==> src/rtl/mmu_xlat.sv <==
// 8722-style MMU register file with a registered one-clock address translation stage.
// Define MMU_PAGE_SWAP_EN to enable the reverse page-swap translation path.
module mmu_xlat #(
    parameter int          NUM_PCR  = 4,
    parameter int          NUM_PAGE = 2,
    parameter int          BANK_W   = 2,
    parameter logic [15:0] IO_BASE  = 16'hD500,
    parameter logic [15:0] LCR_BASE = 16'hFF00,
    parameter logic [7:0]  VERSION  = 8'h20
) (
    input  logic              clk,
    input  logic              reset_n,
    input  logic              req,
    input  logic              rw,
    input  logic [15:0]       addr,
    input  logic [7:0]        d_in,
    output logic [7:0]        d_out,
    output logic              d_oe,
    input  logic              k4080,
    output logic              os,
    output logic [7:0]        t_addr,
    output logic [BANK_W-1:0] t_bank,
    output logic              t_valid
);

    localparam int          NUM_REG = NUM_PCR + 4 + 2 * NUM_PAGE;
    localparam logic [15:0] K_MCR   = 16'(NUM_PCR + 1);
    localparam logic [15:0] K_RCR   = 16'(NUM_PCR + 2);
    localparam logic [15:0] K_PG    = 16'(NUM_PCR + 3);
    localparam logic [15:0] K_VER   = 16'(NUM_REG - 1);

    logic [7:0]  r_cr;
    logic [7:0]  r_pcr [NUM_PCR];
    logic        r_cpu, r_fsdir, r_game, r_exrom, r_os;
    logic [1:0]  r_rcr_size, r_vicbank;
    logic        r_rcr_low, r_rcr_high;
    logic [11:0] r_page [NUM_PAGE];
    logic [3:0]  r_stage [NUM_PAGE];

    logic [15:0]       w_io_off, w_lcr_off;
    logic              w_io_hit, w_lcr_hit, w_io_wr, w_lcr_wr;
    logic [7:0]        w_io_val, w_lcr_val, w_lcr_wval;
    logic [7:0]        w_hi, w_cmn_pages;
    logic [BANK_W-1:0] w_cr_bank;
    logic              w_reloc_hit, w_swap_hit, w_cmn_hit;
    logic [7:0]        w_reloc_addr, w_swap_addr, w_nx_addr;
    logic [BANK_W-1:0] w_reloc_bank, w_nx_bank;

    assign os = r_os;

    // With os set the I/O window disappears entirely; the LCR window stays live.
    assign w_io_off  = addr - IO_BASE;
    assign w_lcr_off = addr - LCR_BASE;
    assign w_io_hit  = req && (addr >= IO_BASE) && (w_io_off < 16'(NUM_REG)) && !r_os;
    assign w_lcr_hit = req && (addr >= LCR_BASE) && (w_lcr_off <= 16'(NUM_PCR));
    assign w_io_wr   = w_io_hit && !rw;
    assign w_lcr_wr  = w_lcr_hit && !rw && !w_io_hit;
    assign d_oe      = rw && (w_io_hit || w_lcr_hit);

    // Register read multiplexers for both windows and the LCR write value.
    always_comb begin
        w_io_val  = 8'h00;
        w_lcr_val = r_cr;
        w_io_val  = (w_io_off == 16'd0) ? r_cr : w_io_val;
        for (int i = 0; i < NUM_PCR; i++) begin
            w_io_val  = (w_io_off == 16'(i + 1)) ? r_pcr[i] : w_io_val;
            w_lcr_val = (w_lcr_off == 16'(i + 1)) ? r_pcr[i] : w_lcr_val;
        end
        w_io_val = (w_io_off == K_MCR) ?
                   {k4080, r_os, r_exrom, r_game, r_fsdir, 2'b00, r_cpu} : w_io_val;
        w_io_val = (w_io_off == K_RCR) ?
                   {r_vicbank, 2'b00, r_rcr_high, r_rcr_low, r_rcr_size} : w_io_val;
        for (int p = 0; p < NUM_PAGE; p++) begin
            w_io_val = (w_io_off == K_PG + 16'(2 * p)) ? r_page[p][7:0] : w_io_val;
            w_io_val = (w_io_off == K_PG + 16'(2 * p + 1)) ? {4'h0, r_page[p][11:8]} : w_io_val;
        end
        w_io_val   = (w_io_off == K_VER) ? VERSION : w_io_val;
        w_lcr_wval = (w_lcr_off == 16'd0) ? d_in : w_lcr_val;
        if (w_io_hit && rw) begin
            d_out = w_io_val;
        end else if (w_lcr_hit && rw) begin
            d_out = w_lcr_val;
        end else begin
            d_out = 8'h00;
        end
    end

    // Next translation: relocation beats swap beats common RAM beats CR bank.
    always_comb begin
        w_hi         = addr[15:8];
        w_cr_bank    = BANK_W'(r_cr[7:6]);
        w_reloc_hit  = 1'b0;
        w_reloc_addr = 8'h00;
        w_reloc_bank = '0;
        w_swap_hit   = 1'b0;
        w_swap_addr  = 8'h00;
        for (int p = 0; p < NUM_PAGE; p++) begin
            w_reloc_addr = (w_hi == 8'(p)) ? r_page[p][7:0] : w_reloc_addr;
            w_reloc_bank = (w_hi == 8'(p)) ? r_page[p][BANK_W+7:8] : w_reloc_bank;
            w_reloc_hit  = w_reloc_hit || (w_hi == 8'(p));
        end
`ifdef MMU_PAGE_SWAP_EN
        for (int p = NUM_PAGE - 1; p >= 0; p--) begin
            w_swap_addr = ((w_hi == r_page[p][7:0]) && (r_page[p][BANK_W+7:8] == w_cr_bank) &&
                           (r_page[p][7:0] != 8'(p))) ? 8'(p) : w_swap_addr;
            w_swap_hit  = w_swap_hit || ((w_hi == r_page[p][7:0]) &&
                          (r_page[p][BANK_W+7:8] == w_cr_bank) && (r_page[p][7:0] != 8'(p)));
        end
`endif
        case (r_rcr_size)
            2'b00:   w_cmn_pages = 8'd4;
            2'b01:   w_cmn_pages = 8'd16;
            2'b10:   w_cmn_pages = 8'd32;
            default: w_cmn_pages = 8'd64;
        endcase
        w_cmn_hit = (r_rcr_low && (w_hi < w_cmn_pages)) ||
                    (r_rcr_high && (w_hi >= (8'd0 - w_cmn_pages)));
        if (w_reloc_hit) begin
            w_nx_addr = w_reloc_addr;
            w_nx_bank = w_reloc_bank;
        end else if (w_swap_hit) begin
            w_nx_addr = w_swap_addr;
            w_nx_bank = w_cr_bank;
        end else if (w_cmn_hit) begin
            w_nx_addr = w_hi;
            w_nx_bank = '0;
        end else begin
            w_nx_addr = w_hi;
            w_nx_bank = w_cr_bank;
        end
    end

    // Register file writes; a high page write only stages its nibble until the low write.
    always_ff @(negedge clk or negedge reset_n) begin
        if (!reset_n) begin
            r_cr       <= 8'h00;
            r_cpu      <= 1'b0;
            r_os       <= 1'b0;
            r_fsdir    <= 1'b1;
            r_game     <= 1'b1;
            r_exrom    <= 1'b1;
            r_rcr_size <= 2'b00;
            r_rcr_low  <= 1'b0;
            r_rcr_high <= 1'b0;
            r_vicbank  <= 2'b00;
            for (int i = 0; i < NUM_PCR; i++) r_pcr[i] <= 8'h00;
            for (int p = 0; p < NUM_PAGE; p++) begin
                r_page[p]  <= 12'(p);
                r_stage[p] <= 4'h0;
            end
        end else if (w_io_wr) begin
            if (w_io_off == 16'd0) r_cr <= d_in;
            for (int i = 0; i < NUM_PCR; i++) begin
                if (w_io_off == 16'(i + 1)) r_pcr[i] <= d_in;
            end
            if (w_io_off == K_MCR) begin
                r_cpu   <= d_in[0];
                r_fsdir <= d_in[3];
                r_game  <= d_in[4];
                r_exrom <= d_in[5];
                r_os    <= d_in[6];
            end
            if (w_io_off == K_RCR) begin
                r_rcr_size <= d_in[1:0];
                r_rcr_low  <= d_in[2];
                r_rcr_high <= d_in[3];
                r_vicbank  <= d_in[7:6];
            end
            for (int p = 0; p < NUM_PAGE; p++) begin
                if (w_io_off == K_PG + 16'(2 * p)) r_page[p] <= {r_stage[p], d_in};
                if (w_io_off == K_PG + 16'(2 * p + 1)) r_stage[p] <= d_in[3:0];
            end
        end else if (w_lcr_wr) begin
            r_cr <= w_lcr_wval;
        end
    end

    // Translation output stage: valid follows req, address/bank hold while idle.
    always_ff @(negedge clk or negedge reset_n) begin
        if (!reset_n) begin
            t_valid <= 1'b0;
            t_addr  <= 8'h00;
            t_bank  <= '0;
        end else begin
            t_valid <= req;
            if (req) begin
                t_addr <= w_nx_addr;
                t_bank <= w_nx_bank;
            end
        end
    end

endmodule

==> config.mk <==
export PLATFORM = asap7
export DESIGN_NAME = mmu_xlat
export DESIGN_NICKNAME = d
export VERILOG_FILES = /design/src/rtl/mmu_xlat.sv
export SDC_FILE = /design/constraint.sdc
export NUM_CORES = 1
export LEC_CHECK = 0
export BUFFER_PORTS_ARGS = -buffer_cell BUFx2_ASAP7_75t_R
export CORE_AREA = 1 1 13.9 14.1
export CORNER = BC
export DETAILED_ROUTE_END_ITERATION = 7
export DIE_AREA = 0 0 14.9 15.1
export MAX_ROUTING_LAYER = M5
export PLACE_DENSITY_LB_ADDON = 0.05
export SETUP_SLACK_MARGIN = 40.0
export SLEW_MARGIN = 0
export SYNTH_ARGS = -nofsm -noshare
export SYNTH_HDL_FRONTEND = slang
export SYNTH_SLANG_ARGS = --single-unit
==> constraint.sdc <==
# times in ps, capacitances in fF
create_clock -name clk -period 840 [get_ports clk]
set_input_delay 126 -clock clk [delete_from_list [all_inputs] [get_ports clk]]
set_output_delay 126 -clock clk [all_outputs]
set_load 10 [all_outputs]
==> out/metrics.csv, run 1 <==
stage,metric,value,unit
run_status,status,"finished, final reports clean",
die,Top Ports,50,
timing,Worst Tran Pin Value,164,ps
route,drt pass-1 iters,4,
critical_path,most frequent CP cell,AO221x1,
die,row cnt,48,
synth,Gate Count Post-Synth,639,
die,die width,14.9,um
clock_network,CTS tree,done,
job,max cap viols,0,
route,Avg WL per Cell,2.46,um
route,Iter 0 DRT Violations,244,
critical_path,WS Path Type,flip-flop to primary output,
cells_and_area,"commonest non-fill, non-tap cells in the layout","INVx1 (133), OA21x2 (95), DFFASRHQNx1 (94), TIEHIx1 (94), NAND2x1 (93)",
synth,Netlist cell types,37,
timing,setup_tns,0,ps
cells_and_area,layout cell share with drive strength beyond 1,33.1,%
clock_network,CTS H-tree depth,3,
placement,RePlAce Congestion,0.721,
timing,RSZ-0062 raised after global routing,yes,
clock_network,number of CTS-inserted buffers,9,
die,Starting Density,53.4,%
critical_path,Crit. Startpoint,os,
clock_network,Clock Tree Buf Depth,2,
route,routed length on M4,359,um
cells_and_area,Final Core Density,62.9,%
cells_and_area,Non-Filler Instances,958,
critical_path,worst flop-to-flop path startpoint,os,
cells_and_area,Nets,886,
critical_path,Worst EP arrival,710,ps
timing,# setup viols final,0,
hold_path,hold endpoint,r_page[22],
die,die area,225,um^2
cells_and_area,"commonest non-fill, non-tap cell in the layout",INVx1,
hold_path,Hold Path Class,flip-flop to flip-flop,
synth,Post-synth ARST share,100,%
route,# DRC,0,
critical_path,CP Data Required Time,714,ps
synth,sequential-to-total area share from yosys stat,40.0,%
route,routed wire length,2360,um
clock_network,TritonCTS Sinks,94,
power_and_ir_drop,VDD IR-drop max,1740,uV
clock_network,Clock Latency Late Sink,64,ps
power_and_ir_drop,Leak,65.6,nW
timing,worst setup margin,4.08,ps
placement,IO Port Bufs,49,
hold_path,hold_sp,r_stage[6],
route,M2 wire length,858,um
route,Final ANT Viol Nets,0,
critical_path,Critical-path top delay cell,DFFASRHQNx1,
synth,yosys warns,1,
synth,Post-Syn Area,89.0,um^2
synth,Yosys top cell by area,DFFASRHQNx1,
global_routing,first-pass GRT wire length,3570,um
critical_path,FF-to-FF setup slack,578,ps
critical_path,Crit. End Element,primary output,
timing,Fin. Hold Viols,0,
critical_path,crit path max fanout,4,
critical_path,critical path startpoint category,flip-flop,
synth,"top cells by area, synth","DFFASRHQNx1 (40%), OA21x2 (11%), NAND2x1 (9.2%)",
route,vias,7490,
global_routing,largest net degree at the start of global routing,45,
synth,top-area cell type share of the netlist area,40.0,%
clock_network,Clock transition at path regs,10,ps
hold_path,hold depth,1,
timing,Slew Limit Fails,0,
placement,placed cells,842,
critical_path,max incr delay on CP,45,ps
global_routing,gr ovfl total,0,
global_routing,GRT Total Usage,16.5,%
timing,Final Skew,6.29,ps
power_and_ir_drop,pwr dens,3720,nW/um^2
critical_path,reg2reg end,r_page[9],
critical_path,"Cell Chain, Critical Path",INVx2 -> OR5x1 -> OR4x2 -> AO21x2 -> AO221x1 -> AO221x1 -> NAND2x2 -> BUFx6f,
clock_network,Root Driver,BUFx4,
critical_path,Reg2Reg Depth,8,
cells_and_area,layout overhead on the synthesized area,17.7,%
route,via/cell ratio,7.82,
route,M3 wire len,1070,um
die,chip height,15.1,um
synth,main flop type after synthesis,DFFASRHQNx1,
timing,Slew headroom,48.8,%
synth,synthesis-stage register bit count,94,
synth,Mapped Avg Cell Area,0.139,um^2
placement,post-DP HPWL,1710,um
global_routing,number of global-route vias before repair,6654,
placement,"worst slack, placed",35.1,ps
cells_and_area,ant diodes,0,
die,Core Region,167,um^2
synth_stat cells (4+ instances only):
library cell / number
OR2x2: 17
BUFx2: 30
OAI22x1: 12
DFFASRHQNx1: 94
OAI21x1: 15
NOR3x1: 4
NOR2x1: 15
AND4x1: 9
OA222x2: 14
OR5x1: 5
OA22x2: 7
BUFx6f: 7
OA21x2: 95
INVx1: 41
AND2x2: 32
AOI21x1: 14
AND3x1: 6
AO221x1: 8
OA33x2: 5
OR3x1: 31
BUFx3: 11
OR4x1: 22
OA211x2: 13
NAND2x1: 94
AO21x1: 17
AO32x1: 4
logic make-up (layout without fill, tap and decap cells):
| kind of cell | count (synthesis) | in the layout | synth area share [%] |
|---|---|---|---|
| AO/OA/AOI/OAI | 207 | 207 | 27.2 |
| AND/OR/NAND/NOR | 245 | 245 | 25.4 |
| buffers and inverters | 92 | 222 | 7.26 |
| other | 1 | 94 | 0.0492 |
| flip-flops | 94 | 94 | 40.0 |
routing by layer:
| metal | part of all wire [%] | global-route usage, % | up-vias |
|---|---|---|---|
| M3 | 45 | 23.6 | 719 |
| M5 | 2.8 | 3.71 | 0 |
| M7 | 0 | - | - |
| M6 | 0 | - | 0 |
| M2 | 36 | 30.7 | 4045 |
| M1 | - | - | 2625 |
| M4 | 15 | 4.57 | 101 |
state kept, by name, summed over array words and instances (netlist names), 2 cells and up:
signal      cells
r_pcr          32
r_page         24
t_addr          8
r_stage         8
r_vicbank       2
r_cr            8
r_rcr_size      2
t_bank          2
worst max path at each step:
stage                to  slack, ps
6_report       d_out[3]          4
4_1_cts        d_out[3]          6
3_3_place_gp   d_out[3]         39
5_1_grt        d_out[3]       0.06
3_5_place_dp   d_out[3]         35
2_1_floorplan  d_out[3]         41
what timing repair did:
action                     in CTS  in global routing
pin swaps                       5                  2
setup endpoints to repair       8                  8
resized for setup              26                  2
setup buffers                   7                  0
hold buffers                    0                  0
where the power goes:
group	total, W	switching [W]	internal (W)
Sequential	0.000147	0.000000838	0.000146
Combinational	0.0000408	0.0000295	0.0000112
Clock	0.000201	0.000124	0.0000771
final cells by class:
class / instances / area [um^2]
Sequential cell: 94 / 35.6
Tap cell: 96 / 2.80
Inverter: 40 / 1.76
Clock buffer: 10 / 1.36
Multi-Input combinational cell: 452 / 46.9
Timing Repair Buffer: 72 / 6.34
Fill cell: 934 / 61.8
Clock inverter: 100 / 5.77
Tie cell: 94 / 4.11
through the flow:
step	instance area (um^2)	hold slack, ps	power, W
floorplan	93.1	37.4	0.000212
global placement	96.3	38.7	0.000224
detailed placement	96.3	38.8	0.000224
CTS	105	38.1	0.000389
global route	105	38.8	0.000405
finish	105	38.0	0.000389
critical path, delay by kind of cell (launching register included):
| kind | cells | cell delay, ps |
|---|---|---|
| buf+inv | 2 | 24 |
| compound gates | 3 | 78 |
| simple gates | 3 | 76 |
| flops | 1 | 45 |
Note: power is estimated with default switching activity, not from simulation.
==> run 2, diff against run 1 <==
Clock period 840 ps to 810 ps, I/O delays scaled along.
==> run 2 against run 1 <==
The flow now finishes with violations (setup timing). Global-route usage rose by 0.21 points. Routed wire length rose by 2.7%. Critical path depth did not move. Final cell count rose by 0.52%. Utilization fell by 0.41 points. Final area fell by 0.65%. Worst setup slack got worse by 6.4 ps. Combinational power rose by 4%. Largest power group unchanged. Highest routed layer unchanged.
==> out/metrics.csv, run 2 (synthesis gave the netlist of run 1 again) <==
stage,metric,value,unit,change
power_and_ir_drop,VDD IR-drop max,1320,uV,-24%
timing,RSZ-0062 raised after global routing,yes,,
clock_network,CTS Hold Bufs,0,,unchanged
critical_path,Worst EP arrival,691,ps,-19 ps
power_and_ir_drop,switch share,40.2,%,+0.53 points
power_and_ir_drop,pwr dens,3570,nW/um^2,-4.0%
route,Avg WL per Cell,2.52,um,+2.2%
global_routing,number of global-route vias before repair,6689,,+0.53%
critical_path,"Cell Chain, Critical Path",INVx3 -> OR5x1 -> OR4x1 -> AO21x2 -> AO221x1 -> AO221x1 -> NAND2x2 -> BUFx6f,,
timing,# setup viols final,1,,+1
critical_path,max incr delay on CP,50,ps,+5 ps
critical_path,most frequent CP cell,AO221x1,,
critical_path,crit path max fanout,4,,unchanged
timing,worst setup margin,-2.32,ps,-6.40 ps
cells_and_area,ant diodes,0,,unchanged
route,via/cell ratio,7.73,,-1.1%
critical_path,FF-to-FF setup slack,545,ps,-33 ps
global_routing,GRT Total Usage,16.8,%,+0.21 points
power_and_ir_drop,Comb power frac,11.4,%,+0.9 points
global_routing,grt M3 use,23.9,%,+0.31 points
timing,Worst Tran Pin Value,108,ps,-55.5 ps
critical_path,critical path startpoint category,flip-flop,,
global_routing,gr busiest metal,M2,,
timing,Slew Limit Fails,0,,unchanged
power_and_ir_drop,Leak,65.5,nW,-0.21%
power_and_ir_drop,clock network power share,47.4,%,-4.3 points
placement,RePlAce Congestion,0.754,,+4.5%
route,Final ANT Viol Nets,0,,unchanged
die,Core Region,167,um^2,unchanged
hold_path,Hold Path Class,flip-flop to flip-flop,,
clock_network,Root Driver,BUFx4,,
run_status,status,"finished, violations left",,
run_status,failing checks,setup timing,,
cells_and_area,layout overhead on the synthesized area,16.9,%,
clock_network,TritonCTS Sinks,94,,unchanged
clock_network,CTS H-tree depth,3,,unchanged
power_and_ir_drop,total chip power,0.000371,W,-4.6%
cells_and_area,"commonest non-fill, non-tap cell in the layout",INVx1,,
placement,placed cells,845,,+0.36%
placement,post-DP HPWL,1740,um,+1.7%
route,vias,7443,,-0.63%
critical_path,Crit. End Element,primary output,,
cells_and_area,"Most flops, register",r_pcr,,
route,drt pass-1 iters,4,,unchanged
clock_network,Clock Tree Buf Depth,2,,unchanged
timing,Final Skew,6.04,ps,-0.249 ps
global_routing,first-pass GRT wire length,3600,um,+0.67%
critical_path,WS Path Type,flip-flop to primary output,,
power_and_ir_drop,Switch Pwr,0.000149,W,-3.3%
timing,Hold WS,38.7,ps,+0.630 ps
cells_and_area,"commonest non-fill, non-tap cells in the layout","INVx1 (134), OA21x2 (95), DFFASRHQNx1 (94), TIEHIx1 (94), NAND2x1 (93)",,
critical_path,Bufs and invs on worst path,2,,unchanged
timing,Fin. Hold Viols,0,,unchanged
critical_path,Crit path max-delay family,compound AO/OA/AOI/OAI gates,,
die,die width,14.9,um,unchanged
timing,setup_tns,-2.32,ps,-2.32 ps
route,routed wire length,2420,um,+2.7%
cells_and_area,Nets,892,,+0.68%
job,max cap viols,0,,unchanged
die,Starting Density,53.4,%,unchanged
critical_path,Critical-path top delay cell,DFFASRHQNx1,,
global_routing,largest net degree at the start of global routing,35,,-22%
die,die area,225,um^2,unchanged
placement,IO Port Bufs,49,,unchanged
route,# DRC,0,,unchanged
die,chip height,15.1,um,unchanged
global_routing,M2 GRT Util,30.8,%,+0.051 points
cells_and_area,Final Core Density,62.5,%,-0.41 points
clock_network,CTS tree,done,,
cells_and_area,Non-Filler Instances,963,,+0.52%
die,Top Ports,50,,unchanged
clock_network,Clock transition at path regs,10,ps,about the same
critical_path,CP Data Required Time,689,ps,-25 ps
route,Iter 0 DRT Violations,261,,+7.0%
clock_network,number of CTS-inserted buffers,9,,unchanged
power_and_ir_drop,sequential power share,41.1,%,+3.3 points
power_and_ir_drop,internal power,0.000222,W,-5.4%
cells_and_area,biggest regs,"r_pcr (32), r_page (24)",,
die,row cnt,48,,unchanged
global_routing,gr ovfl total,0,,unchanged
clock_network,Clock Latency Late Sink,63,ps,-2 ps
cells_and_area,number of flip-flops under the largest register name,32,,unchanged
cells_and_area,layout cell share with drive strength beyond 1,33.2,%,+0.16 points
global_routing,M4 Use GR,4.38,%,-0.19 points
timing,Slew headroom,66.1,%,+17 points
[run 2: repair_timing]
| item | in CTS | in global routing |
|---|---|---|
| hold endpoints to repair | 0 | 0 |
| pin swaps | 8 | 9 |
| setup endpoints to repair | 9 | 9 |
| setup buffers | 7 | 3 |
| gates resized for setup | 28 | 0 |
[run 2: area by class of cell]
| type | count | area, um^2 |
|---|---|---|
| Clock buffer | 9 | 0.919 |
| Clock inverter | 100 | 5.10 |
| Fill cell | 997 | 62.5 |
| Inverter | 40 | 1.78 |
| Multi-Input combinational cell | 452 | 46.9 |
| Sequential cell | 94 | 35.6 |
| Tap cell | 96 | 2.80 |
| Tie cell | 94 | 4.11 |
| Timing Repair Buffer | 78 | 6.77 |
[run 2: per-layer routing]
layer  wire length [um]  vias to the layer above
M4                  355                       90
M5                   85                        0
M7                    0                        -
M6                    0                        0
M2                  871                     3994
M1                    -                     2636
M3                 1110                      723
[run 2: final timing paths]
check / startpoint / endpoint / cells after the start
setup / recovery: os / d_out[3] / 8
setup reg to reg: os / r_page[4] / 8
hold reg to reg: r_stage[7] / r_page[23] / 1
min in group asynchronous: reset_n / t_addr[7] / 1
hold / removal: r_stage[7] / r_page[23] / 1
max in group asynchronous: reset_n / r_fsdir / 2
[run 2: power by group through the flow]
stage                      Clock, W  Sequential [W]  Combinational (W)
after floorplan           0.0000350        0.000155          0.0000291
final                      0.000176        0.000153          0.0000424
after global routing       0.000191        0.000153          0.0000441
after detailed placement  0.0000350        0.000156          0.0000418
after global placement    0.0000350        0.000156          0.0000416
after CTS                  0.000176        0.000153          0.0000420
[run 2: stage by stage]
step	setup WS, ps	instance area [um^2]
after floorplan	39.5	93.2
after global routing	-9.40	104
after detailed placement	31.9	96.5
after global placement	33.3	96.5
final	-2.32	104
after CTS	-7.42	104
